[src/rtl/itch_pkg.sv]
// Shared ITCH definitions: message type codes, dispatcher FSM encoding and
// parser select indices.
package itch_pkg;

  localparam logic [7:0] ITCH_ADD = 8'h41;
  localparam logic [7:0] ITCH_DEL = 8'h44;
  localparam logic [7:0] ITCH_EXE = 8'h45;

  typedef logic [1:0] state_t;

  localparam state_t ST_IDLE   = 2'd0;
  localparam state_t ST_ACTIVE = 2'd1;
  localparam state_t ST_DROP   = 2'd2;
  localparam state_t ST_CLEAR  = 2'd3;

  localparam int unsigned SEL_ADD = 0;
  localparam int unsigned SEL_DEL = 1;
  localparam int unsigned SEL_EXE = 2;

  // Smallest message length the dispatcher sequencing can handle.
  localparam int unsigned MIN_LEN = 2;

endpackage

[src/rtl/itch_msg_dispatcher_if.sv]
// Framed beat stream from the framer into the message dispatcher.
interface itch_msg_dispatcher_if;

  logic [63:0] dataIn;
  logic        dataValid;
  logic        msgStart;
  logic        inReady;

  modport master (
    output dataIn,
    output dataValid,
    output msgStart,
    input  inReady
  );

  modport slave (
    input  dataIn,
    input  dataValid,
    input  msgStart,
    output inReady
  );

endinterface

[src/rtl/itch_type_decode.sv]
// Combinational ITCH type byte decode into {valid, one-hot parser select, length}.
module itch_type_decode
  import itch_pkg::*;
#(
  parameter int unsigned LEN_ADD = 5,
  parameter int unsigned LEN_DEL = 3,
  parameter int unsigned LEN_EXE = 4
) (
  input  logic [7:0] typeByte,
  output logic       valid,
  output logic [2:0] sel,
  output logic [3:0] len
);

  always_comb begin
    valid = 1'b0;
    sel   = 3'b000;
    len   = 4'd0;
    case (typeByte)
      ITCH_ADD: begin
        valid        = 1'b1;
        sel[SEL_ADD] = 1'b1;
        len          = 4'(LEN_ADD);
      end
      ITCH_DEL: begin
        valid        = 1'b1;
        sel[SEL_DEL] = 1'b1;
        len          = 4'(LEN_DEL);
      end
      ITCH_EXE: begin
        valid        = 1'b1;
        sel[SEL_EXE] = 1'b1;
        len          = 4'(LEN_EXE);
      end
      default: ;
    endcase
  end

endmodule

[src/rtl/itch_msg_dispatcher.sv]
// Sequences framed ITCH beats to the per-type field parsers, then pulses msgDone
// and clears the selected parser for one cycle while stalling upstream.
module itch_msg_dispatcher
  import itch_pkg::*;
#(
  parameter int unsigned FIRST_BEAT = 8,
  parameter int unsigned LEN_ADD    = 5,
  parameter int unsigned LEN_DEL    = 3,
  parameter int unsigned LEN_EXE    = 4
) (
  input  logic                  clk,
  input  logic                  rst,
  itch_msg_dispatcher_if.slave  up,
  output logic [3:0]            counter,
  output logic                  startAddOrder,
  output logic                  startOrderDelete,
  output logic                  startOrderExecuted,
  output logic [2:0]            parserClr,
  output logic                  msgDone,
  output logic [7:0]            msgType,
  output logic                  errTruncated,
  output logic                  errOrphan,
  output logic                  errUnknown,
  output logic [15:0]           cntAdd,
  output logic [15:0]           cntDel,
  output logic [15:0]           cntExe,
  output logic [15:0]           cntDrop
);

  if (LEN_ADD < MIN_LEN || LEN_DEL < MIN_LEN || LEN_EXE < MIN_LEN) begin : gen_bad_len
    $error("itch_msg_dispatcher: message lengths must be at least 2");
  end
  if (FIRST_BEAT < 1) begin : gen_bad_first
    $error("itch_msg_dispatcher: FIRST_BEAT must be at least 1");
  end

  state_t      stateQ, stateD;
  logic [2:0]  selQ, selD;
  logic [3:0]  beatIdxQ, beatIdxD;
  logic [3:0]  lenQ, lenD;
  logic [7:0]  typeQ, typeD;

  logic        inReadyQ;
  logic [2:0]  parserClrQ;
  logic        msgDoneQ;
  logic [7:0]  msgTypeQ;
  logic        errTruncQ, errOrphQ, errUnkQ;
  logic [15:0] cntAddQ, cntDelQ, cntExeQ, cntDropQ;

  logic        decValid;
  logic [2:0]  decSel;
  logic [3:0]  decLen;

  logic        accept;
  logic        present;
  logic [2:0]  presentSel;
  logic [3:0]  presentIdx;
  logic        truncate, orphan, unknown;

  itch_type_decode #(
    .LEN_ADD (LEN_ADD),
    .LEN_DEL (LEN_DEL),
    .LEN_EXE (LEN_EXE)
  ) u_decode (
    .typeByte (up.dataIn[7:0]),
    .valid    (decValid),
    .sel      (decSel),
    .len      (decLen)
  );

  assign accept = up.dataValid && inReadyQ;

  always_comb begin
    stateD     = stateQ;
    selD       = selQ;
    beatIdxD   = beatIdxQ;
    lenD       = lenQ;
    typeD      = typeQ;
    present    = 1'b0;
    presentSel = 3'b000;
    presentIdx = 4'd0;
    truncate   = 1'b0;
    orphan     = 1'b0;
    unknown    = 1'b0;
    case (stateQ)
      ST_IDLE, ST_DROP: begin
        if (accept && up.msgStart) begin
          if (decValid) begin
            present    = 1'b1;
            presentSel = decSel;
            selD       = decSel;
            beatIdxD   = 4'd1;
            lenD       = decLen;
            typeD      = up.dataIn[7:0];
            stateD     = ST_ACTIVE;
          end else begin
            unknown = 1'b1;
            stateD  = ST_DROP;
          end
        end else if (accept && stateQ == ST_IDLE) begin
          orphan = 1'b1;
        end
      end
      ST_ACTIVE: begin
        if (accept && up.msgStart) begin
          // New message while one is open: discard the beat, upstream resends.
          truncate = 1'b1;
          stateD   = ST_IDLE;
        end else if (accept) begin
          present    = 1'b1;
          presentSel = selQ;
          presentIdx = beatIdxQ;
          beatIdxD   = beatIdxQ + 4'd1;
          if (beatIdxQ == lenQ - 4'd1) begin
            stateD = ST_CLEAR;
          end
        end
      end
      ST_CLEAR: stateD = ST_IDLE;
      default:  stateD = ST_IDLE;
    endcase
  end

  assign counter            = present ? 4'(FIRST_BEAT) + presentIdx : 4'd0;
  assign startAddOrder      = present && presentSel[SEL_ADD];
  assign startOrderDelete   = present && presentSel[SEL_DEL];
  assign startOrderExecuted = present && presentSel[SEL_EXE];

  always_ff @(posedge clk or negedge rst) begin
    if (!rst) begin
      stateQ   <= ST_IDLE;
      selQ     <= 3'b000;
      beatIdxQ <= 4'd0;
      lenQ     <= 4'd0;
      typeQ    <= 8'h00;
    end else begin
      stateQ   <= stateD;
      selQ     <= selD;
      beatIdxQ <= beatIdxD;
      lenQ     <= lenD;
      typeQ    <= typeD;
    end
  end

  // Registered outputs are computed from the next state so they line up with it.
  always_ff @(posedge clk or negedge rst) begin
    if (!rst) begin
      inReadyQ   <= 1'b1;
      parserClrQ <= 3'b000;
      msgDoneQ   <= 1'b0;
      msgTypeQ   <= 8'h00;
      errTruncQ  <= 1'b0;
      errOrphQ   <= 1'b0;
      errUnkQ    <= 1'b0;
    end else begin
      inReadyQ  <= (stateD != ST_CLEAR);
      msgDoneQ  <= (stateD == ST_CLEAR);
      errTruncQ <= truncate;
      errOrphQ  <= orphan;
      errUnkQ   <= unknown;
      if (stateD == ST_CLEAR) begin
        parserClrQ <= selD;
        msgTypeQ   <= typeQ;
      end else if (truncate) begin
        parserClrQ <= selQ;
      end else begin
        parserClrQ <= 3'b000;
      end
    end
  end

  always_ff @(posedge clk or negedge rst) begin
    if (!rst) begin
      cntAddQ  <= 16'h0000;
      cntDelQ  <= 16'h0000;
      cntExeQ  <= 16'h0000;
      cntDropQ <= 16'h0000;
    end else begin
      if (stateQ == ST_CLEAR) begin
        if (selQ[SEL_ADD]) cntAddQ <= cntAddQ + 16'd1;
        if (selQ[SEL_DEL]) cntDelQ <= cntDelQ + 16'd1;
        if (selQ[SEL_EXE]) cntExeQ <= cntExeQ + 16'd1;
      end
      if ((truncate || unknown) && cntDropQ != 16'hFFFF) begin
        cntDropQ <= cntDropQ + 16'd1;
      end
    end
  end

  assign up.inReady   = inReadyQ;
  assign parserClr    = parserClrQ;
  assign msgDone      = msgDoneQ;
  assign msgType      = msgTypeQ;
  assign errTruncated = errTruncQ;
  assign errOrphan    = errOrphQ;
  assign errUnknown   = errUnkQ;
  assign cntAdd       = cntAddQ;
  assign cntDel       = cntDelQ;
  assign cntExe       = cntExeQ;
  assign cntDrop      = cntDropQ;

endmodule

[src/flat_wrapper.sv]
// flat-port wrapper written by rule: the top's interface ports become plain ports
module itch_msg_dispatcher_flat import itch_pkg::*;
#(
  parameter int unsigned FIRST_BEAT = 8,
  parameter int unsigned LEN_ADD    = 5,
  parameter int unsigned LEN_DEL    = 3,
  parameter int unsigned LEN_EXE    = 4
)
  (clk, rst, counter, startAddOrder, startOrderDelete, startOrderExecuted, parserClr, msgDone, msgType, errTruncated, errOrphan, errUnknown, cntAdd, cntDel, cntExe, cntDrop, up_dataIn, up_dataValid, up_msgStart, up_inReady);
  itch_msg_dispatcher_if up_i ();
  input  logic clk;
  input  logic rst;
  output logic [3:0] counter;
  output logic startAddOrder;
  output logic startOrderDelete;
  output logic startOrderExecuted;
  output logic [2:0] parserClr;
  output logic msgDone;
  output logic [7:0] msgType;
  output logic errTruncated;
  output logic errOrphan;
  output logic errUnknown;
  output logic [15:0] cntAdd;
  output logic [15:0] cntDel;
  output logic [15:0] cntExe;
  output logic [15:0] cntDrop;
  input wire logic [$bits(up_i.dataIn)-1:0] up_dataIn;
  input wire logic [$bits(up_i.dataValid)-1:0] up_dataValid;
  input wire logic [$bits(up_i.msgStart)-1:0] up_msgStart;
  output wire logic [$bits(up_i.inReady)-1:0] up_inReady;
  assign up_i.dataIn = up_dataIn;
  assign up_i.dataValid = up_dataValid;
  assign up_i.msgStart = up_msgStart;
  assign up_inReady = up_i.inReady;
  itch_msg_dispatcher #(.FIRST_BEAT(FIRST_BEAT), .LEN_ADD(LEN_ADD), .LEN_DEL(LEN_DEL), .LEN_EXE(LEN_EXE)) u_core (.clk(clk), .rst(rst), .up(up_i), .counter(counter), .startAddOrder(startAddOrder), .startOrderDelete(startOrderDelete), .startOrderExecuted(startOrderExecuted), .parserClr(parserClr), .msgDone(msgDone), .msgType(msgType), .errTruncated(errTruncated), .errOrphan(errOrphan), .errUnknown(errUnknown), .cntAdd(cntAdd), .cntDel(cntDel), .cntExe(cntExe), .cntDrop(cntDrop));
endmodule
[config.mk]
export PLATFORM = asap7
export DESIGN_NAME = itch_msg_dispatcher_flat
export DESIGN_NICKNAME = d
export VERILOG_FILES = /design/src/rtl/itch_pkg.sv /design/src/rtl/itch_msg_dispatcher_if.sv /design/src/rtl/itch_type_decode.sv /design/src/rtl/itch_msg_dispatcher.sv /design/src/flat_wrapper.sv
export SDC_FILE = /design/constraint.sdc
export NUM_CORES = 1
export LEC_CHECK = 0
export ABC_AREA = 0
export BUFFER_PORTS_ARGS = -buffer_cell BUFx2_ASAP7_75t_R
export CAP_MARGIN = 25
export CORE_MARGIN = 1
export CORE_UTILIZATION = 30
export CORNER = WC
export CTS_BUF_LIST = BUFx16f_ASAP7_75t_R
export CTS_CLUSTER_SIZE = 14
export DETAILED_ROUTE_END_ITERATION = 10
export PLACE_DENSITY = 0.62
export SETUP_SLACK_MARGIN = 40.0
export SLEW_MARGIN = 10
export SYNTH_ARGS = -nofsm -noshare
export SYNTH_HDL_FRONTEND = slang
export SYNTH_SLANG_ARGS = --single-unit
[constraint.sdc]
# times in ps, capacitances in fF
create_clock -name clk -period 892 [get_ports clk]
set_input_delay 223 -clock clk [delete_from_list [all_inputs] [get_ports clk]]
set_output_delay 223 -clock clk [all_outputs]
set_load 1 [all_outputs]
== After elaboration in Yosys (flattened, before gate mapping) ==
Index checks and enable logic that the tools add are counted.

* Memory bits (writable): 0
* Memories: 0
* Bits in read-only memories: 0
* Register bits: 101
* Input bits: 68
* Logic and storage cells: 97
* Bits in latches: 0
* Output and inout port bits: 87

* Multipliers: 0
* Equal/unequal tests: 14
* $add $sub $neg: 7
* Mux-type cells: 43
* Reductions and logical operators: 17
* Shift-type cells: 0
* Bitwise operators: 0
* Divide/modulo/power cells: 0
* Order comparisons: 0

{| class="wikitable"
|+ Operators by type and width
! cell !! count
|-
| $add A16 B1 Y16 const B || 4
|-
| $mux W4 || 8
|-
| $mux W3 || 9
|-
| $eq A8 B7 Y1 const B || 3
|-
| $mux W1 || 16
|-
| $ne A16 B16 Y1 const B || 1
|-
| $mux W2 || 5
|-
| $pmux W3 S3 || 1
|-
| $pmux W4 S2 || 1
|-
| $logic_and A1 B1 Y1 || 7
|-
| $eq A2 B2 Y1 const B || 3
|-
| $ne A2 B1 Y1 const B || 3
|-
| $pmux W2 S3 || 1
|-
| $pmux W3 S2 || 1
|-
| $reduce_and A2 Y1 || 3
|-
| $reduce_and A5 Y1 || 1
|-
| $add A4 B1 Y4 const B || 1
|-
| $add A4 B4 Y4 const A || 1
|-
| $eq A4 B4 Y1 || 1
|-
| $ne A2 B2 Y1 const B || 2
|-
| $sub A4 B1 Y4 const B || 1
|-
| $reduce_and A3 Y1 || 1
|-
| $reduce_or A3 Y1 || 1
|-
| $eq A2 B1 Y1 const B || 1
|-
| 5 further kinds || 5
|}

== Depth between registers and ports, before layout ==
Gate-level depths: netlist (run 1).

* Depth in word-level cells: 8
* Mapped depth: 8

== Hierarchy ==
A second synthesis (run 1) with hierarchy kept.

* Cell total of the unflattened synthesis: 469
* Area, all modules: 72.156 µm²

{| class="wikitable"
|+ Modules (own cells, without submodules)
! module !! cells each !! area an instance (µm²) !! instances !! sequential area each (µm²)
|-
| itch_msg_dispatcher || 452 || 70.334 || 1 || 38.287
|-
| itch_type_decode || 17 || 1.822 || 1 || 0.000
|}

== Least setup slack after synthesis (run 1) ==
Ideal clock, no wire load.

* Path type: input -> output
* Start point: in up_dataIn[5]
* End point: out startOrderDelete
* Data required time: 669.0 ps
* Cell stages on the path: 6
* Path slack: 186.2 ps
* Data arrival time: 482.8 ps
* Cell sequence: OR3x1 > NOR3x1 > OA211x2 > BUFx2 > AO32x1 > BUFx2

* Word-level cells in the longest chain between the ends: 7
* Elaborated cells on any way between the ends: 13
* Classes of those cells: 3 x eq/ne; 8 x mux; 2 x reduce/logical

{| class="wikitable"
|+ RTL lines
! item !! RTL line !! text
|-
| start: declaration || flat_wrapper.sv:27 || <nowiki>input wire logic [$bits(up_i.dataIn)-1:0] up_dataIn;</nowiki>
|-
| $eq A8 B7 Y1 || itch_type_decode.sv:19 || <nowiki>case (typeByte)</nowiki>
|-
| $reduce_or A3 Y1 (no line) || -- ||
|-
| $mux W1 || itch_type_decode.sv:19 ||
|-
| $mux W1 or $mux W3 (tied branches) || itch_msg_dispatcher.sv:88 || <nowiki>if (decValid) begin</nowiki>
|-
| $mux W1 or $mux W3 (tied branches) || itch_msg_dispatcher.sv:87 || <nowiki>if (accept && up.msgStart) begin</nowiki>
|-
| $pmux W1 S2 or $pmux W3 S2 (tied branches) || itch_msg_dispatcher.sv:85 || <nowiki>case (stateQ)</nowiki>
|-
| $logic_and A1 B1 Y1 * || itch_msg_dispatcher.sv:126 || <nowiki>assign startOrderDelete = present && presentSel[SEL_DEL];</nowiki>
|-
| end: declaration || flat_wrapper.sv:15 || <nowiki>output logic startOrderDelete;</nowiki>
|}

Mark *: on every way between the ends. The rest lies on a longest branch, timed or not.

== Final worst setup path (run 1) ==
Same ends and word-level chain as after synthesis.

==> results of run 1 <==
## routing by layer
layer  up-vias  part of all wire, %
M7           -                    0
M1        1716                    -
M4          56                  8.4
M2        2654                   41
M3         211                   47
M6           0                    0
M5           0                  3.2
## critical path: stages
cell                 delay, ps
BUFx2_ASAP7_75t_R           23
OR3x1_ASAP7_75t_R           53
NOR3x1_ASAP7_75t_R          45
OA211x2_ASAP7_75t_R         87
AO32x1_ASAP7_75t_R          50
BUFx2_ASAP7_75t_R           32
## kinds of logic after synthesis
kind of cell              after synthesis  synth area share [%]
AOI/OAI and AO/OA                      58                  9.73
xor gates and xnor gates               45                  10.4
buffers and inverters                 110                  7.62
DFF                                   100                  54.3
other                                   1                0.0626
and+or+nand+nor                       130                  17.9
## state kept, by name, summed over array words and instances (netlist names), 4 cells and up
| signal | flops |
|---|---|
| u_core.typeQ | 8 |
| u_core.cntExe | 16 |
| u_core.cntDel | 16 |
| u_core.beatIdxQ | 4 |
| u_core.msgType | 8 |
| u_core.cntAdd | 16 |
| u_core.cntDrop | 16 |
## final cells by class
class / instances / area (um2)
multi-input cells: 233 / 26.6
tie cells: 100 / 4.37
clock inverters: 7 / 0.933
well taps: 112 / 3.27
flip-flops and latches: 100 / 37.9
inverters: 96 / 4.21
repair buffers: 99 / 7.29
fillers: 1178 / 143
clock buffers: 9 / 2.89
## power groups by stage
| stage | registers (mW) | logic, mW | clock network (mW) |
|---|---|---|---|
| 6_report | 0.0856 | 0.0283 | 0.103 |
| 3_5_place_dp | 0.0869 | 0.0285 | 0 |
| 4_1_cts | 0.0856 | 0.0286 | 0.105 |
| 5_1_grt | 0.0861 | 0.0302 | 0.108 |
| 2_1_floorplan | 0.0856 | 0.0201 | 0 |
| 3_3_place_gp | 0.0870 | 0.0282 | 0 |
## worst max-delay path by stage
stage	startpoint	to	slack (ps)	depth (start not counted)
2_1_floorplan	up_dataIn[5]	startOrderDelete	186	6
3_3_place_gp	up_dataIn[5]	startOrderDelete	152	6
3_5_place_dp	up_dataIn[5]	startOrderDelete	153	6
4_1_cts	up_dataIn[5]	startOrderDelete	153	6
5_1_grt	up_dataIn[5]	startOrderDelete	143	6
6_report	up_dataIn[5]	startOrderDelete	154	6
## stage by stage
step | area [um2] | hold WS (ps) | utilization (%) | setup WS [ps]
CTS | 87.4 | 80.4 | 38.0 | 153
global route | 87.4 | 85.8 | 38.0 | 143
global placement | 83.6 | 80.6 | 36.3 | 152
detailed placement | 83.6 | 79.7 | 36.3 | 153
finish | 87.4 | 80.8 | 38.0 | 154
floorplan | 74.2 | 76.9 | - | 186
## cell usage in the layout (no fill, tap or decap), drive strengths merged, types with 8 or more instances in the layout
cell         n
OAI21       22
AND2        21
BUF        108
OR4         19
TIEHI      100
OA21         9
OR2          9
OR5          8
OR3         34
AND4         9
INV        102
DFFASRHQN  100
XNOR2       44
AOI21       12
NOR2        12
==> flow_results.xml, run 1 <==
<?xml version="1.0" encoding="UTF-8"?>
<metrics>
  <group name="timing">
    <metric name="report.final.setup_viol" unit="">0</metric>
    <metric name="tightest_slew" unit="ps">194</metric>
    <metric name="timing_hold_violations_final" unit="">0</metric>
    <metric name="final-max-slew-violation-count" unit="">0</metric>
    <metric name="worst_rel_slew_slack" unit="%">39.4</metric>
    <metric name="final_min_period_over_clock_period" unit="%">82.7</metric>
    <metric name="timing.fmax" unit="MHz">1360</metric>
    <metric name="layout_min_cycle_time" unit="ps">738</metric>
    <metric name="fin_setup_tns" unit="ps">0</metric>
    <metric name="unrepaired_setup_endpoints_after_global_routing" unit="">no</metric>
    <metric name="finClkSkew" unit="ps">6.34</metric>
  </group>
  <group name="routing">
    <metric name="detailroute.wirelength.m4" unit="um">112</metric>
    <metric name="routed-wl-m3" unit="um">629</metric>
    <metric name="via_per_inst" unit="">6.13</metric>
    <metric name="finalWirelength" unit="um">1330</metric>
    <metric name="dr.first_iter.drc_count" unit="">80</metric>
    <metric name="drc" unit="">0</metric>
    <metric name="drt_first_pass_iters" unit="">4</metric>
    <metric name="m2Wirelength" unit="um">548</metric>
    <metric name="routed_antenna_nets" unit="">0</metric>
    <metric name="dr_total_vias" unit="">4637</metric>
    <metric name="wl_per_cell" unit="um">1.76</metric>
  </group>
  <group name="logic_synthesis">
    <metric name="syn_inst" unit="">444</metric>
    <metric name="ys_seq_elements" unit="">100</metric>
    <metric name="synth_ff_type" unit="">DFFASRHQNx1_ASAP7_75t_R</metric>
    <metric name="synth_top_area_cell" unit="">DFFASRHQNx1_ASAP7_75t_R</metric>
    <metric name="yosysTopAreaCellShare" unit="%">54.3</metric>
    <metric name="syn-mean-instance-area" unit="um2">0.157</metric>
    <metric name="ys.warnings.count" unit="">1</metric>
    <metric name="seq_area_frac_synth" unit="%">54.3</metric>
    <metric name="synth_area" unit="um2">69.8</metric>
    <metric name="ys_types" unit="">36</metric>
    <metric name="postSynth.asyncResetShare" unit="%">100</metric>
    <metric name="ys_top_cells_by_area" unit="">DFFASRHQNx1_ASAP7_75t_R (54%), XNOR2x2_ASAP7_75t_R (9.4%), INVx1_ASAP7_75t_R (6.0%)</metric>
    <metric name="yosys.cell_count.top_type" unit="">DFFASRHQNx1_ASAP7_75t_R</metric>
    <metric name="post_synth_most_frequent_cells" unit="">DFFASRHQNx1_ASAP7_75t_R (100), INVx1_ASAP7_75t_R (95), XNOR2x2_ASAP7_75t_R (41), OR3x1_ASAP7_75t_R (34), OAI21x1_ASAP7_75t_R (22)</metric>
  </group>
  <group name="worst_hold_path">
    <metric name="timing.hold.worst.class" unit="">flip-flop to flip-flop</metric>
    <metric name="hold_path_startpoint" unit="">u_core.typeQ[6]</metric>
    <metric name="whs_path_depth" unit="">1</metric>
    <metric name="hold_end" unit="">u_core.typeQ[6]</metric>
  </group>
  <group name="power">
    <metric name="int_power" unit="mW">0.150</metric>
    <metric name="leakage" unit="nW">957</metric>
    <metric name="switching_power" unit="mW">0.0654</metric>
    <metric name="p_total" unit="mW">0.217</metric>
    <metric name="share_clk_of_total_power" unit="%">47.4</metric>
    <metric name="power_density" unit="nW/um2">2480</metric>
    <metric name="switching_share" unit="%">30.2</metric>
    <metric name="max-vdd-ir-drop" unit="mV">1.05</metric>
    <metric name="share_comb_of_total_power" unit="%">13.1</metric>
    <metric name="pwr-share-seq" unit="%">39.5</metric>
  </group>
  <group name="placement">
    <metric name="portBuffers" unit="">98</metric>
    <metric name="globalplace.congestion" unit="">0.545</metric>
    <metric name="dpl.cell_count" unit="">740</metric>
    <metric name="detailed_place_hpwl" unit="um">995</metric>
  </group>
  <group name="clock_network">
    <metric name="tritoncts.num_buffers" unit="">9</metric>
    <metric name="cts.root.buffer_cell" unit="">BUFx16f_ASAP7_75t_R</metric>
    <metric name="clkSinkCount" unit="">100</metric>
    <metric name="htreeDepth" unit="">3</metric>
    <metric name="cts_setup_buffers" unit="">0</metric>
    <metric name="clkSlewWorstSetupHoldPaths" unit="ps">21</metric>
    <metric name="cts_repair_resize_count" unit="">0</metric>
    <metric name="hold_bufs_at_cts" unit="">0</metric>
    <metric name="cts_tree" unit="">built</metric>
    <metric name="clock_network_latency_to_the_later_pin_of_the_worst_skew_pair" unit="ps">69</metric>
    <metric name="cts_max_path_buffers" unit="">2</metric>
  </group>
  <group name="global_routing">
    <metric name="m4_usage" unit="%">2.42</metric>
    <metric name="grt_pass1_vias" unit="">4252</metric>
    <metric name="globalRouteOverflowTotal" unit="">0</metric>
    <metric name="m2_usage" unit="%">12.7</metric>
    <metric name="top_usage_layer" unit="">M2</metric>
    <metric name="grt_usage" unit="%">5.52</metric>
    <metric name="grt_start_max_net_pins" unit="">58</metric>
    <metric name="grt_first_pass_wirelength" unit="um">2130</metric>
    <metric name="grt_use_m3" unit="%">10.5</metric>
  </group>
  <group name="worst_setup_path">
    <metric name="reg2reg_setup_slack" unit="ps">300</metric>
    <metric name="crit_path_max_fanout" unit="">10</metric>
    <metric name="start_kind" unit="">input port</metric>
    <metric name="critical_path_required" unit="ps">669</metric>
    <metric name="critPathArrivalTime" unit="ps">515</metric>
    <metric name="rr_worst_depth" unit="">6</metric>
    <metric name="worst_setup_path_end_kind" unit="">output pin</metric>
    <metric name="r2r-start" unit="">u_core.stateQ[0]</metric>
    <metric name="r2r_end" unit="">u_core.parserClr[1]</metric>
    <metric name="crit_type" unit="">input port to output pin</metric>
  </group>
  <group name="layout">
    <metric name="antennaDiodeCount" unit="">0</metric>
    <metric name="final_cell_count_no_fill" unit="">756</metric>
    <metric name="synthToLayoutAreaGrowth" unit="%">25.2</metric>
    <metric name="post_route_cells_drive_above_1_share" unit="%">31.7</metric>
    <metric name="finish.net_count" unit="">707</metric>
  </group>
  <group name="die">
    <metric name="floorplan.die.height" unit="um">17.3</metric>
    <metric name="die_wd" unit="um">17.3</metric>
    <metric name="floorplan_row_count" unit="">56</metric>
    <metric name="placeableCoreArea" unit="um2">230</metric>
    <metric name="floorplan.die_area" unit="um2">298</metric>
    <metric name="top_level_ports" unit="">155</metric>
    <metric name="start_util" unit="%">30.3</metric>
  </group>
  <group name="run_status">
    <metric name="run_status" unit="">completed</metric>
  </group>
  <group name="flow_run">
    <metric name="number_of_max_cap_violations" unit="">0</metric>
  </group>
</metrics>
No activity file was read; power rests on OpenSTA's default activity.
==> run 2, diff against run 1 <==
--- a/config.mk
+++ b/config.mk
@@ -5,7 +5,7 @@
 export SDC_FILE = /design/constraint.sdc
 export NUM_CORES = 1
 export LEC_CHECK = 0
-export ABC_AREA = 0
+export ABC_AREA = 1
 export BUFFER_PORTS_ARGS = -buffer_cell BUFx2_ASAP7_75t_R
 export CAP_MARGIN = 25
 export CORE_MARGIN = 1
@@ -14,7 +14,7 @@
 export CTS_BUF_LIST = BUFx16f_ASAP7_75t_R
 export CTS_CLUSTER_SIZE = 14
 export DETAILED_ROUTE_END_ITERATION = 10
-export PLACE_DENSITY = 0.62
+export PLACE_DENSITY = 0.61
 export SETUP_SLACK_MARGIN = 40.0
 export SLEW_MARGIN = 10
 export SYNTH_ARGS = -nofsm -noshare
==> constraint.sdc (replaced) <==
# times in ps, capacitances in fF
create_clock -name clk -period 760 [get_ports clk]
set_input_delay 190 -clock clk [delete_from_list [all_inputs] [get_ports clk]]
set_output_delay 190 -clock clk [all_outputs]
set_load 1 [all_outputs]
==> run 2 against run 1 <==
Wire length rose by 3.6%. Largest cell class unchanged. Clock skew fell by 1.1 ps. Via count increased by 4.8%. Register-to-register slack got worse by 68 ps. Critical path type unchanged. Worst setup slack worse by 70 ps. Clock power up 13%. First-iteration DRC count increased by 1.3%. Final cell count grew 13%. Global-route usage shrank 0.24 points. Area after synthesis rose by 13%. Sequential power increased by 5.6%.
==> flow_results.xml, run 2 <==
<?xml version="1.0" encoding="UTF-8"?>
<metrics>
  <group name="routing">
    <metric name="wl_per_cell" unit="um">1.61</metric>
    <metric name="detailroute.wirelength.m4" unit="um">121</metric>
    <metric name="routed_antenna_nets" unit="">0</metric>
    <metric name="routed-wl-m3" unit="um">630</metric>
    <metric name="m2Wirelength" unit="um">582</metric>
    <metric name="drt_first_pass_iters" unit="">3</metric>
    <metric name="via_per_inst" unit="">5.68</metric>
    <metric name="finalWirelength" unit="um">1380</metric>
    <metric name="dr_total_vias" unit="">4861</metric>
    <metric name="drc" unit="">0</metric>
    <metric name="dr.first_iter.drc_count" unit="">81</metric>
  </group>
  <group name="global_routing">
    <metric name="grt_usage" unit="%">5.27</metric>
    <metric name="grt_first_pass_wirelength" unit="um">2220</metric>
    <metric name="grt_start_max_net_pins" unit="">55</metric>
    <metric name="globalRouteOverflowTotal" unit="">0</metric>
    <metric name="grt_pass1_vias" unit="">4525</metric>
  </group>
  <group name="worst_setup_path">
    <metric name="worst_setup_path_end_kind" unit="">output pin</metric>
    <metric name="cp-endpoint" unit="">counter[3]</metric>
    <metric name="r2r_end" unit="">u_core.cntAdd[9]</metric>
    <metric name="crit_chain" unit="">BUFx2 -&gt; NOR2x1 -&gt; AND3x1 -&gt; NAND2x1 -&gt; OAI21x1 -&gt; NAND2x1 -&gt; NAND2x2 -&gt; OA21x2 -&gt; BUFx2</metric>
    <metric name="critical-path-max-stage-delay" unit="ps">57</metric>
    <metric name="critical_path_required" unit="ps">570</metric>
    <metric name="r2r-start" unit="">u_core.stateQ[0]</metric>
    <metric name="crit_path_top_delay_cell" unit="">AND3x1_ASAP7_75t_R</metric>
    <metric name="crit_type" unit="">input port to output pin</metric>
    <metric name="rr_worst_depth" unit="">9</metric>
    <metric name="reg2reg_setup_slack" unit="ps">232</metric>
    <metric name="start_kind" unit="">input port</metric>
    <metric name="critPathArrivalTime" unit="ps">486</metric>
    <metric name="cp-startpoint" unit="">up_dataIn[4]</metric>
    <metric name="crit_path_max_fanout" unit="">6</metric>
  </group>
  <group name="power">
    <metric name="p_total" unit="mW">0.244</metric>
    <metric name="switching_power" unit="mW">0.0752</metric>
    <metric name="int_power" unit="mW">0.167</metric>
    <metric name="share_comb_of_total_power" unit="%">15.3</metric>
    <metric name="power_density" unit="nW/um2">2520</metric>
    <metric name="pwr-share-seq" unit="%">37.1</metric>
    <metric name="share_clk_of_total_power" unit="%">47.6</metric>
    <metric name="max-vdd-ir-drop" unit="mV">1.17</metric>
    <metric name="switching_share" unit="%">30.9</metric>
    <metric name="leakage" unit="nW">1100</metric>
  </group>
  <group name="timing">
    <metric name="final-max-slew-violation-count" unit="">0</metric>
    <metric name="timing_hold_violations_final" unit="">0</metric>
    <metric name="unrepaired_setup_endpoints_after_global_routing" unit="">no</metric>
    <metric name="worst_rel_slew_slack" unit="%">28.8</metric>
    <metric name="final_min_period_over_clock_period" unit="%">89.0</metric>
    <metric name="fin_setup_tns" unit="ps">0</metric>
    <metric name="report.final.setup_viol" unit="">0</metric>
    <metric name="tightest_slew" unit="ps">228</metric>
    <metric name="post-route-worst-setup-slack" unit="ps">83.7</metric>
    <metric name="layout_min_cycle_time" unit="ps">676</metric>
    <metric name="finClkSkew" unit="ps">5.20</metric>
    <metric name="timing.fmax" unit="MHz">1480</metric>
  </group>
  <group name="layout">
    <metric name="synthToLayoutAreaGrowth" unit="%">22.4</metric>
    <metric name="area.sequential" unit="um2">37.9</metric>
    <metric name="antennaDiodeCount" unit="">0</metric>
    <metric name="finish.net_count" unit="">801</metric>
    <metric name="final_cell_mix" unit="">INVx1_ASAP7_75t_R (101), DFFASRHQNx1_ASAP7_75t_R (100), TIEHIx1_ASAP7_75t_R (100), BUFx2_ASAP7_75t_R (99), NOR2x1_ASAP7_75t_R (56)</metric>
    <metric name="fillerInstances" unit="">1287</metric>
    <metric name="share_of_the_core_filled_with_cells" unit="%">37.5</metric>
    <metric name="multi_input_comb_area" unit="um2">34.4</metric>
    <metric name="final_cell_count_no_fill" unit="">856</metric>
    <metric name="post_route_cells_drive_above_1_share" unit="%">31.8</metric>
    <metric name="final_common_cell" unit="">INVx1_ASAP7_75t_R</metric>
  </group>
  <group name="die">
    <metric name="top_level_ports" unit="">155</metric>
    <metric name="floorplan_row_count" unit="">59</metric>
    <metric name="floorplan.die.height" unit="um">18.2</metric>
    <metric name="start_util" unit="%">30.7</metric>
    <metric name="die_wd" unit="um">18.2</metric>
    <metric name="placeableCoreArea" unit="um2">257</metric>
    <metric name="floorplan.die_area" unit="um2">332</metric>
  </group>
  <group name="logic_synthesis">
    <metric name="ys.warnings.count" unit="">1</metric>
    <metric name="syn-mean-instance-area" unit="um2">0.149</metric>
    <metric name="synth_compound_gate_area_share" unit="%">10.1</metric>
    <metric name="dominant_combinational_cell_family_by_area_after_synthesis" unit="">simple AND/OR/NAND/NOR gates</metric>
    <metric name="post_synth_most_frequent_cells" unit="">DFFASRHQNx1_ASAP7_75t_R (100), INVx1_ASAP7_75t_R (100), NOR2x1_ASAP7_75t_R (56), NAND2x1_ASAP7_75t_R (51), XOR2x2_ASAP7_75t_R (49)</metric>
    <metric name="synth_xor_xnor_area_share" unit="%">10.2</metric>
    <metric name="synth_top_area_cell" unit="">DFFASRHQNx1_ASAP7_75t_R</metric>
    <metric name="ys_types" unit="">38</metric>
    <metric name="synth_area" unit="um2">78.9</metric>
    <metric name="ys_seq_elements" unit="">100</metric>
    <metric name="yosysTopAreaCellShare" unit="%">48.1</metric>
    <metric name="synth_ff_type" unit="">DFFASRHQNx1_ASAP7_75t_R</metric>
    <metric name="syn_inst" unit="">528</metric>
    <metric name="synth_adder_area_share" unit="%">0</metric>
    <metric name="seq_area_frac_synth" unit="%">48.1</metric>
    <metric name="synth-simple-area-share" unit="%">23.4</metric>
    <metric name="ys_top_cells_by_area" unit="">DFFASRHQNx1_ASAP7_75t_R (48%), XOR2x2_ASAP7_75t_R (10%), NOR2x1_ASAP7_75t_R (6.2%)</metric>
    <metric name="postSynth.asyncResetShare" unit="%">100</metric>
  </group>
  <group name="flow_run">
    <metric name="number_of_max_cap_violations" unit="">0</metric>
  </group>
  <group name="clock_network">
    <metric name="clock_network_latency_to_the_later_pin_of_the_worst_skew_pair" unit="ps">67</metric>
    <metric name="tritoncts.num_buffers" unit="">9</metric>
    <metric name="cts_max_path_buffers" unit="">2</metric>
    <metric name="cts.root.buffer_cell" unit="">BUFx16f_ASAP7_75t_R</metric>
    <metric name="clkSinkCount" unit="">100</metric>
    <metric name="htreeDepth" unit="">3</metric>
    <metric name="cts_setup_buffers" unit="">0</metric>
    <metric name="clkSlewWorstSetupHoldPaths" unit="ps">18</metric>
    <metric name="cts_tree" unit="">built</metric>
    <metric name="hold_bufs_at_cts" unit="">0</metric>
    <metric name="cts_repair_resize_count" unit="">0</metric>
  </group>
  <group name="placement">
    <metric name="pre_cts_slack" unit="ps">80.3</metric>
    <metric name="detailed_place_hpwl" unit="um">1050</metric>
    <metric name="dpl.cell_count" unit="">840</metric>
    <metric name="portBuffers" unit="">98</metric>
    <metric name="globalplace.congestion" unit="">0.525</metric>
  </group>
  <group name="worst_hold_path">
    <metric name="timing.hold.worst.class" unit="">flip-flop to flip-flop</metric>
    <metric name="hold_path_startpoint" unit="">u_core.typeQ[6]</metric>
  </group>
  <group name="run_status">
    <metric name="run_status" unit="">completed</metric>
  </group>
</metrics>
run 2: changes by cell type in the layout (fill, tap and decap cells not counted), sizes merged, moves of 7 or more:
cell / change
OR5: -8
NOR2: +49
AND3: +14
NAND2: +48
OR3: -29
XOR2: +48
AO21: +21
OR4: -18
NAND3: +7
XNOR2: -43
OR2: -8
INV: +21
run 2: kinds of logic after synthesis:
kind of cell              count (synthesis)
AOI/OAI and AO/OA                        74
xor gates and xnor gates                 50
buffers and inverters                   123
DFF                                     100
other                                     1
and+or+nand+nor                         180
run 2: critical path, delay by kind of cell:
| family | cells | cell delay (ps) |
|---|---|---|
| AND/OR/NAND/NOR | 5 | 168 |
| buffers and inverters | 2 | 52 |
| AO/OA/AOI/OAI | 2 | 74 |
run 2: worst min-delay path by stage:
stage,endpoint,slack [ps],depth (start not counted)
floorplan,u_core.cntDel[7],81,1
global placement,u_core.typeQ[6],85,1
detailed placement,u_core.typeQ[6],85,1
CTS,u_core.typeQ[6],85,1
global route,u_core.typeQ[6],87,1
finish,u_core.typeQ[6],85,1
run 2: power by group through the flow:
stage	registers (mW)	logic, mW	clock network (mW)
after floorplan	0.0911	0.0289	0
after global placement	0.0918	0.0372	0
after detailed placement	0.0919	0.0374	0
after CTS	0.0905	0.0376	0.119
after global routing	0.0908	0.0395	0.123
final	0.0904	0.0372	0.116
run 2: final cells by class:
cell class / instances / area share [%]
well taps: 118 / 3.57
flip-flops and latches: 100 / 39.3
multi-input cells: 304 / 35.7
clock buffers: 9 / 2.99
tie cells: 100 / 4.53
repair buffers: 102 / 7.83
clock inverters: 7 / 0.559
inverters: 116 / 5.57
run 2: per-stage QoR:
step / instance area (um2) / hold slack, ps
5_1_grt: 96.5 / 87.2
3_5_place_dp: 93.1 / 84.8
4_1_cts: 96.5 / 85.3
3_3_place_gp: 93.1 / 85.2
2_1_floorplan: 83.2 / 81.4
6_report: 96.5 / 85.1
run 2: routing by layer:
layer	vias to the layer above	share of wire [%]	track usage, %
M3	205	46	9.68
M2	2696	42	12.6
M4	54	8.8	2.07
M6	0	0	0
M5	0	3.3	1.71
M1	1906	-	-
M7	-	0	0
==> run 3, diff against run 2 <==
--- a/config.mk
+++ b/config.mk
@@ -15,6 +15,7 @@
 export CTS_CLUSTER_SIZE = 14
 export DETAILED_ROUTE_END_ITERATION = 10
 export PLACE_DENSITY = 0.61
+export REMOVE_ABC_BUFFERS = 1
 export SETUP_SLACK_MARGIN = 40.0
 export SLEW_MARGIN = 10
 export SYNTH_ARGS = -nofsm -noshare
==> run 3 against run 2 <==
Critical path depth is the same. Worst hold slack lost 0.53 ps. Global-route usage shrank 0.075 points. Sequential share of layout area is essentially flat. Flip-flop and latch count is the same. Combinational power is essentially flat. Non-clock buffer count grew 2. Largest cell class unchanged.
==> flow_results.xml, run 3 (synthesis gave the netlist of run 2 again) <==
<?xml version="1.0" encoding="UTF-8"?>
<metrics>
  <group name="run_status">
    <metric name="run_status" unit="">completed</metric>
  </group>
  <group name="timing">
    <metric name="timing.fmax" unit="MHz">1480</metric>
    <metric name="finClkSkew" unit="ps">5.78</metric>
    <metric name="final_min_period_over_clock_period" unit="%">89.0</metric>
    <metric name="worst_rel_slew_slack" unit="%">31.6</metric>
    <metric name="fin_setup_tns" unit="ps">0</metric>
    <metric name="tightest_slew" unit="ps">219</metric>
    <metric name="timing_hold_violations_final" unit="">0</metric>
    <metric name="layout_min_cycle_time" unit="ps">676</metric>
    <metric name="report.final.setup_viol" unit="">0</metric>
    <metric name="unrepaired_setup_endpoints_after_global_routing" unit="">no</metric>
    <metric name="final-max-slew-violation-count" unit="">0</metric>
  </group>
  <group name="power">
    <metric name="max-vdd-ir-drop" unit="mV">1.41</metric>
    <metric name="power_density" unit="nW/um2">2520</metric>
    <metric name="leakage" unit="nW">1100</metric>
  </group>
  <group name="clock_network">
    <metric name="cts_repair_resize_count" unit="">0</metric>
    <metric name="cts_setup_buffers" unit="">0</metric>
    <metric name="hold_bufs_at_cts" unit="">0</metric>
    <metric name="cts.root.buffer_cell" unit="">BUFx16f_ASAP7_75t_R</metric>
    <metric name="cts_tree" unit="">built</metric>
    <metric name="clkSlewWorstSetupHoldPaths" unit="ps">18</metric>
    <metric name="clkSinkCount" unit="">100</metric>
    <metric name="htreeDepth" unit="">3</metric>
    <metric name="clock_network_latency_to_the_later_pin_of_the_worst_skew_pair" unit="ps">68</metric>
    <metric name="tritoncts.num_buffers" unit="">9</metric>
    <metric name="cts_max_path_buffers" unit="">2</metric>
  </group>
  <group name="layout">
    <metric name="final_common_cell" unit="">BUFx2_ASAP7_75t_R</metric>
    <metric name="final_cell_mix" unit="">BUFx2_ASAP7_75t_R (102), INVx1_ASAP7_75t_R (101), DFFASRHQNx1_ASAP7_75t_R (100), TIEHIx1_ASAP7_75t_R (100), NOR2x1_ASAP7_75t_R (56)</metric>
    <metric name="synthToLayoutAreaGrowth" unit="%">22.5</metric>
    <metric name="share_of_the_core_filled_with_cells" unit="%">37.6</metric>
    <metric name="finish.net_count" unit="">803</metric>
    <metric name="post_route_cells_drive_above_1_share" unit="%">32.0</metric>
    <metric name="fillerInstances" unit="">1301</metric>
    <metric name="antennaDiodeCount" unit="">0</metric>
  </group>
  <group name="routing">
    <metric name="via_per_inst" unit="">5.71</metric>
    <metric name="drt_first_pass_iters" unit="">3</metric>
    <metric name="dr.first_iter.drc_count" unit="">76</metric>
    <metric name="drc" unit="">0</metric>
    <metric name="wl_per_cell" unit="um">1.59</metric>
    <metric name="routed_antenna_nets" unit="">0</metric>
    <metric name="dr_total_vias" unit="">4902</metric>
    <metric name="finalWirelength" unit="um">1370</metric>
  </group>
  <group name="worst_setup_path">
    <metric name="worst_setup_path_end_kind" unit="">output pin</metric>
    <metric name="crit_chain" unit="">BUFx2 -&gt; NOR2x1 -&gt; AND3x1 -&gt; NAND2x1 -&gt; OAI21x1 -&gt; NAND2x1 -&gt; NAND2x2 -&gt; OA21x2 -&gt; BUFx2</metric>
    <metric name="critPathArrivalTime" unit="ps">486</metric>
    <metric name="category_of_cells_accounting_for_the_largest_share_of_critical_path_delay" unit="">simple AND/OR/NAND/NOR gates</metric>
    <metric name="crit_type" unit="">input port to output pin</metric>
    <metric name="crit_path_top_delay_cell" unit="">AND3x1_ASAP7_75t_R</metric>
    <metric name="critical-path-max-stage-delay" unit="ps">57</metric>
    <metric name="start_kind" unit="">input port</metric>
    <metric name="number_of_buffer_and_inverter_stages_on_the_critical_path" unit="">2</metric>
    <metric name="critical_path_required" unit="ps">570</metric>
    <metric name="crit_path_max_fanout" unit="">6</metric>
  </group>
  <group name="die">
    <metric name="placeableCoreArea" unit="um2">257</metric>
    <metric name="die_wd" unit="um">18.2</metric>
    <metric name="floorplan.die.height" unit="um">18.2</metric>
    <metric name="floorplan_row_count" unit="">59</metric>
    <metric name="floorplan.die_area" unit="um2">332</metric>
    <metric name="top_level_ports" unit="">155</metric>
    <metric name="start_util" unit="%">30.7</metric>
  </group>
  <group name="global_routing">
    <metric name="globalRouteOverflowTotal" unit="">0</metric>
    <metric name="grt_pass1_vias" unit="">4578</metric>
    <metric name="grt_first_pass_wirelength" unit="um">2200</metric>
    <metric name="grt_usage" unit="%">5.20</metric>
    <metric name="grt_start_max_net_pins" unit="">45</metric>
  </group>
  <group name="flow_run">
    <metric name="number_of_max_cap_violations" unit="">0</metric>
  </group>
  <group name="worst_hold_path">
    <metric name="timing.hold.worst.class" unit="">flip-flop to flip-flop</metric>
  </group>
  <group name="placement">
    <metric name="portBuffers" unit="">98</metric>
    <metric name="detailed_place_hpwl" unit="um">1070</metric>
    <metric name="globalplace.congestion" unit="">0.516</metric>
  </group>
</metrics>
-- run 3: area by class of cell --
cell class / count / area (um2) / area share [%]
Clock buffer: 9 / 2.89 / 2.99
Inverter: 116 / 5.38 / 5.57
Timing Repair Buffer: 104 / 7.65 / 7.92
Sequential cell: 100 / 37.9 / 39.2
Tap cell: 118 / 3.44 / 3.56
Tie cell: 100 / 4.37 / 4.53
Multi-Input combinational cell: 304 / 34.4 / 35.6
Clock inverter: 7 / 0.539 / 0.558
-- run 3: metal layers --
metal	up-vias	routed length, um	track usage (%)
M7	-	0	0
M6	0	0	0
M5	0	42	1.46
M4	46	136	2.34
M3	198	619	9.68
M2	2748	568	12.2
M1	1910	-	-
-- run 3: per-stage QoR --
step	area, um2	cells	total power, mW	hold slack, ps	setup slack, ps
global placement	93.2	842	0.129	84.9	83.1
finish	96.6	858	0.243	84.5	84.0
floorplan	82.1	620	0.119	81.4	106
detailed placement	93.2	842	0.129	85.6	81.7
global route	96.6	858	0.252	88.0	67.6
CTS	96.6	858	0.246	85.5	81.7
-- run 3: worst paths after layout --
kind,endpoint,start,cells past startpoint,slack [ps]
max in group asynchronous,u_core.typeQ[2],rst,2,436
min reg2reg,u_core.cntDel[7],u_core.cntDel[7],1,85
min,u_core.cntDel[7],u_core.cntDel[7],1,85
max reg2reg,u_core.cntDrop[12],u_core.cntDrop[0],8,147
min in group asynchronous,u_core.cntDel[14],rst,1,154
max,counter[3],up_dataIn[4],9,84
-- run 3: where the power goes --
part | total (mW) | leakage (nW) | internal, mW | switching [mW]
logic | 0.0373 | 828 | 0.0166 | 0.0198
clock network | 0.115 | 71.8 | 0.0667 | 0.0486
registers | 0.0904 | 199 | 0.0841 | 0.00606
total | 0.243 | 1100 | 0.167 | 0.0745
-- run 3: worst register-to-register path: stages, from the launching register on --
cell	delay, ps
DFFASRHQNx1_ASAP7_75t_R	114
NOR2x1_ASAP7_75t_R	38
AND3x2_ASAP7_75t_R	57
AND4x1_ASAP7_75t_R	71
NAND3x1_ASAP7_75t_R	29
OAI21x1_ASAP7_75t_R	107
BUFx2_ASAP7_75t_R	109
NAND2x1_ASAP7_75t_R	30
NAND2x1_ASAP7_75t_R	24
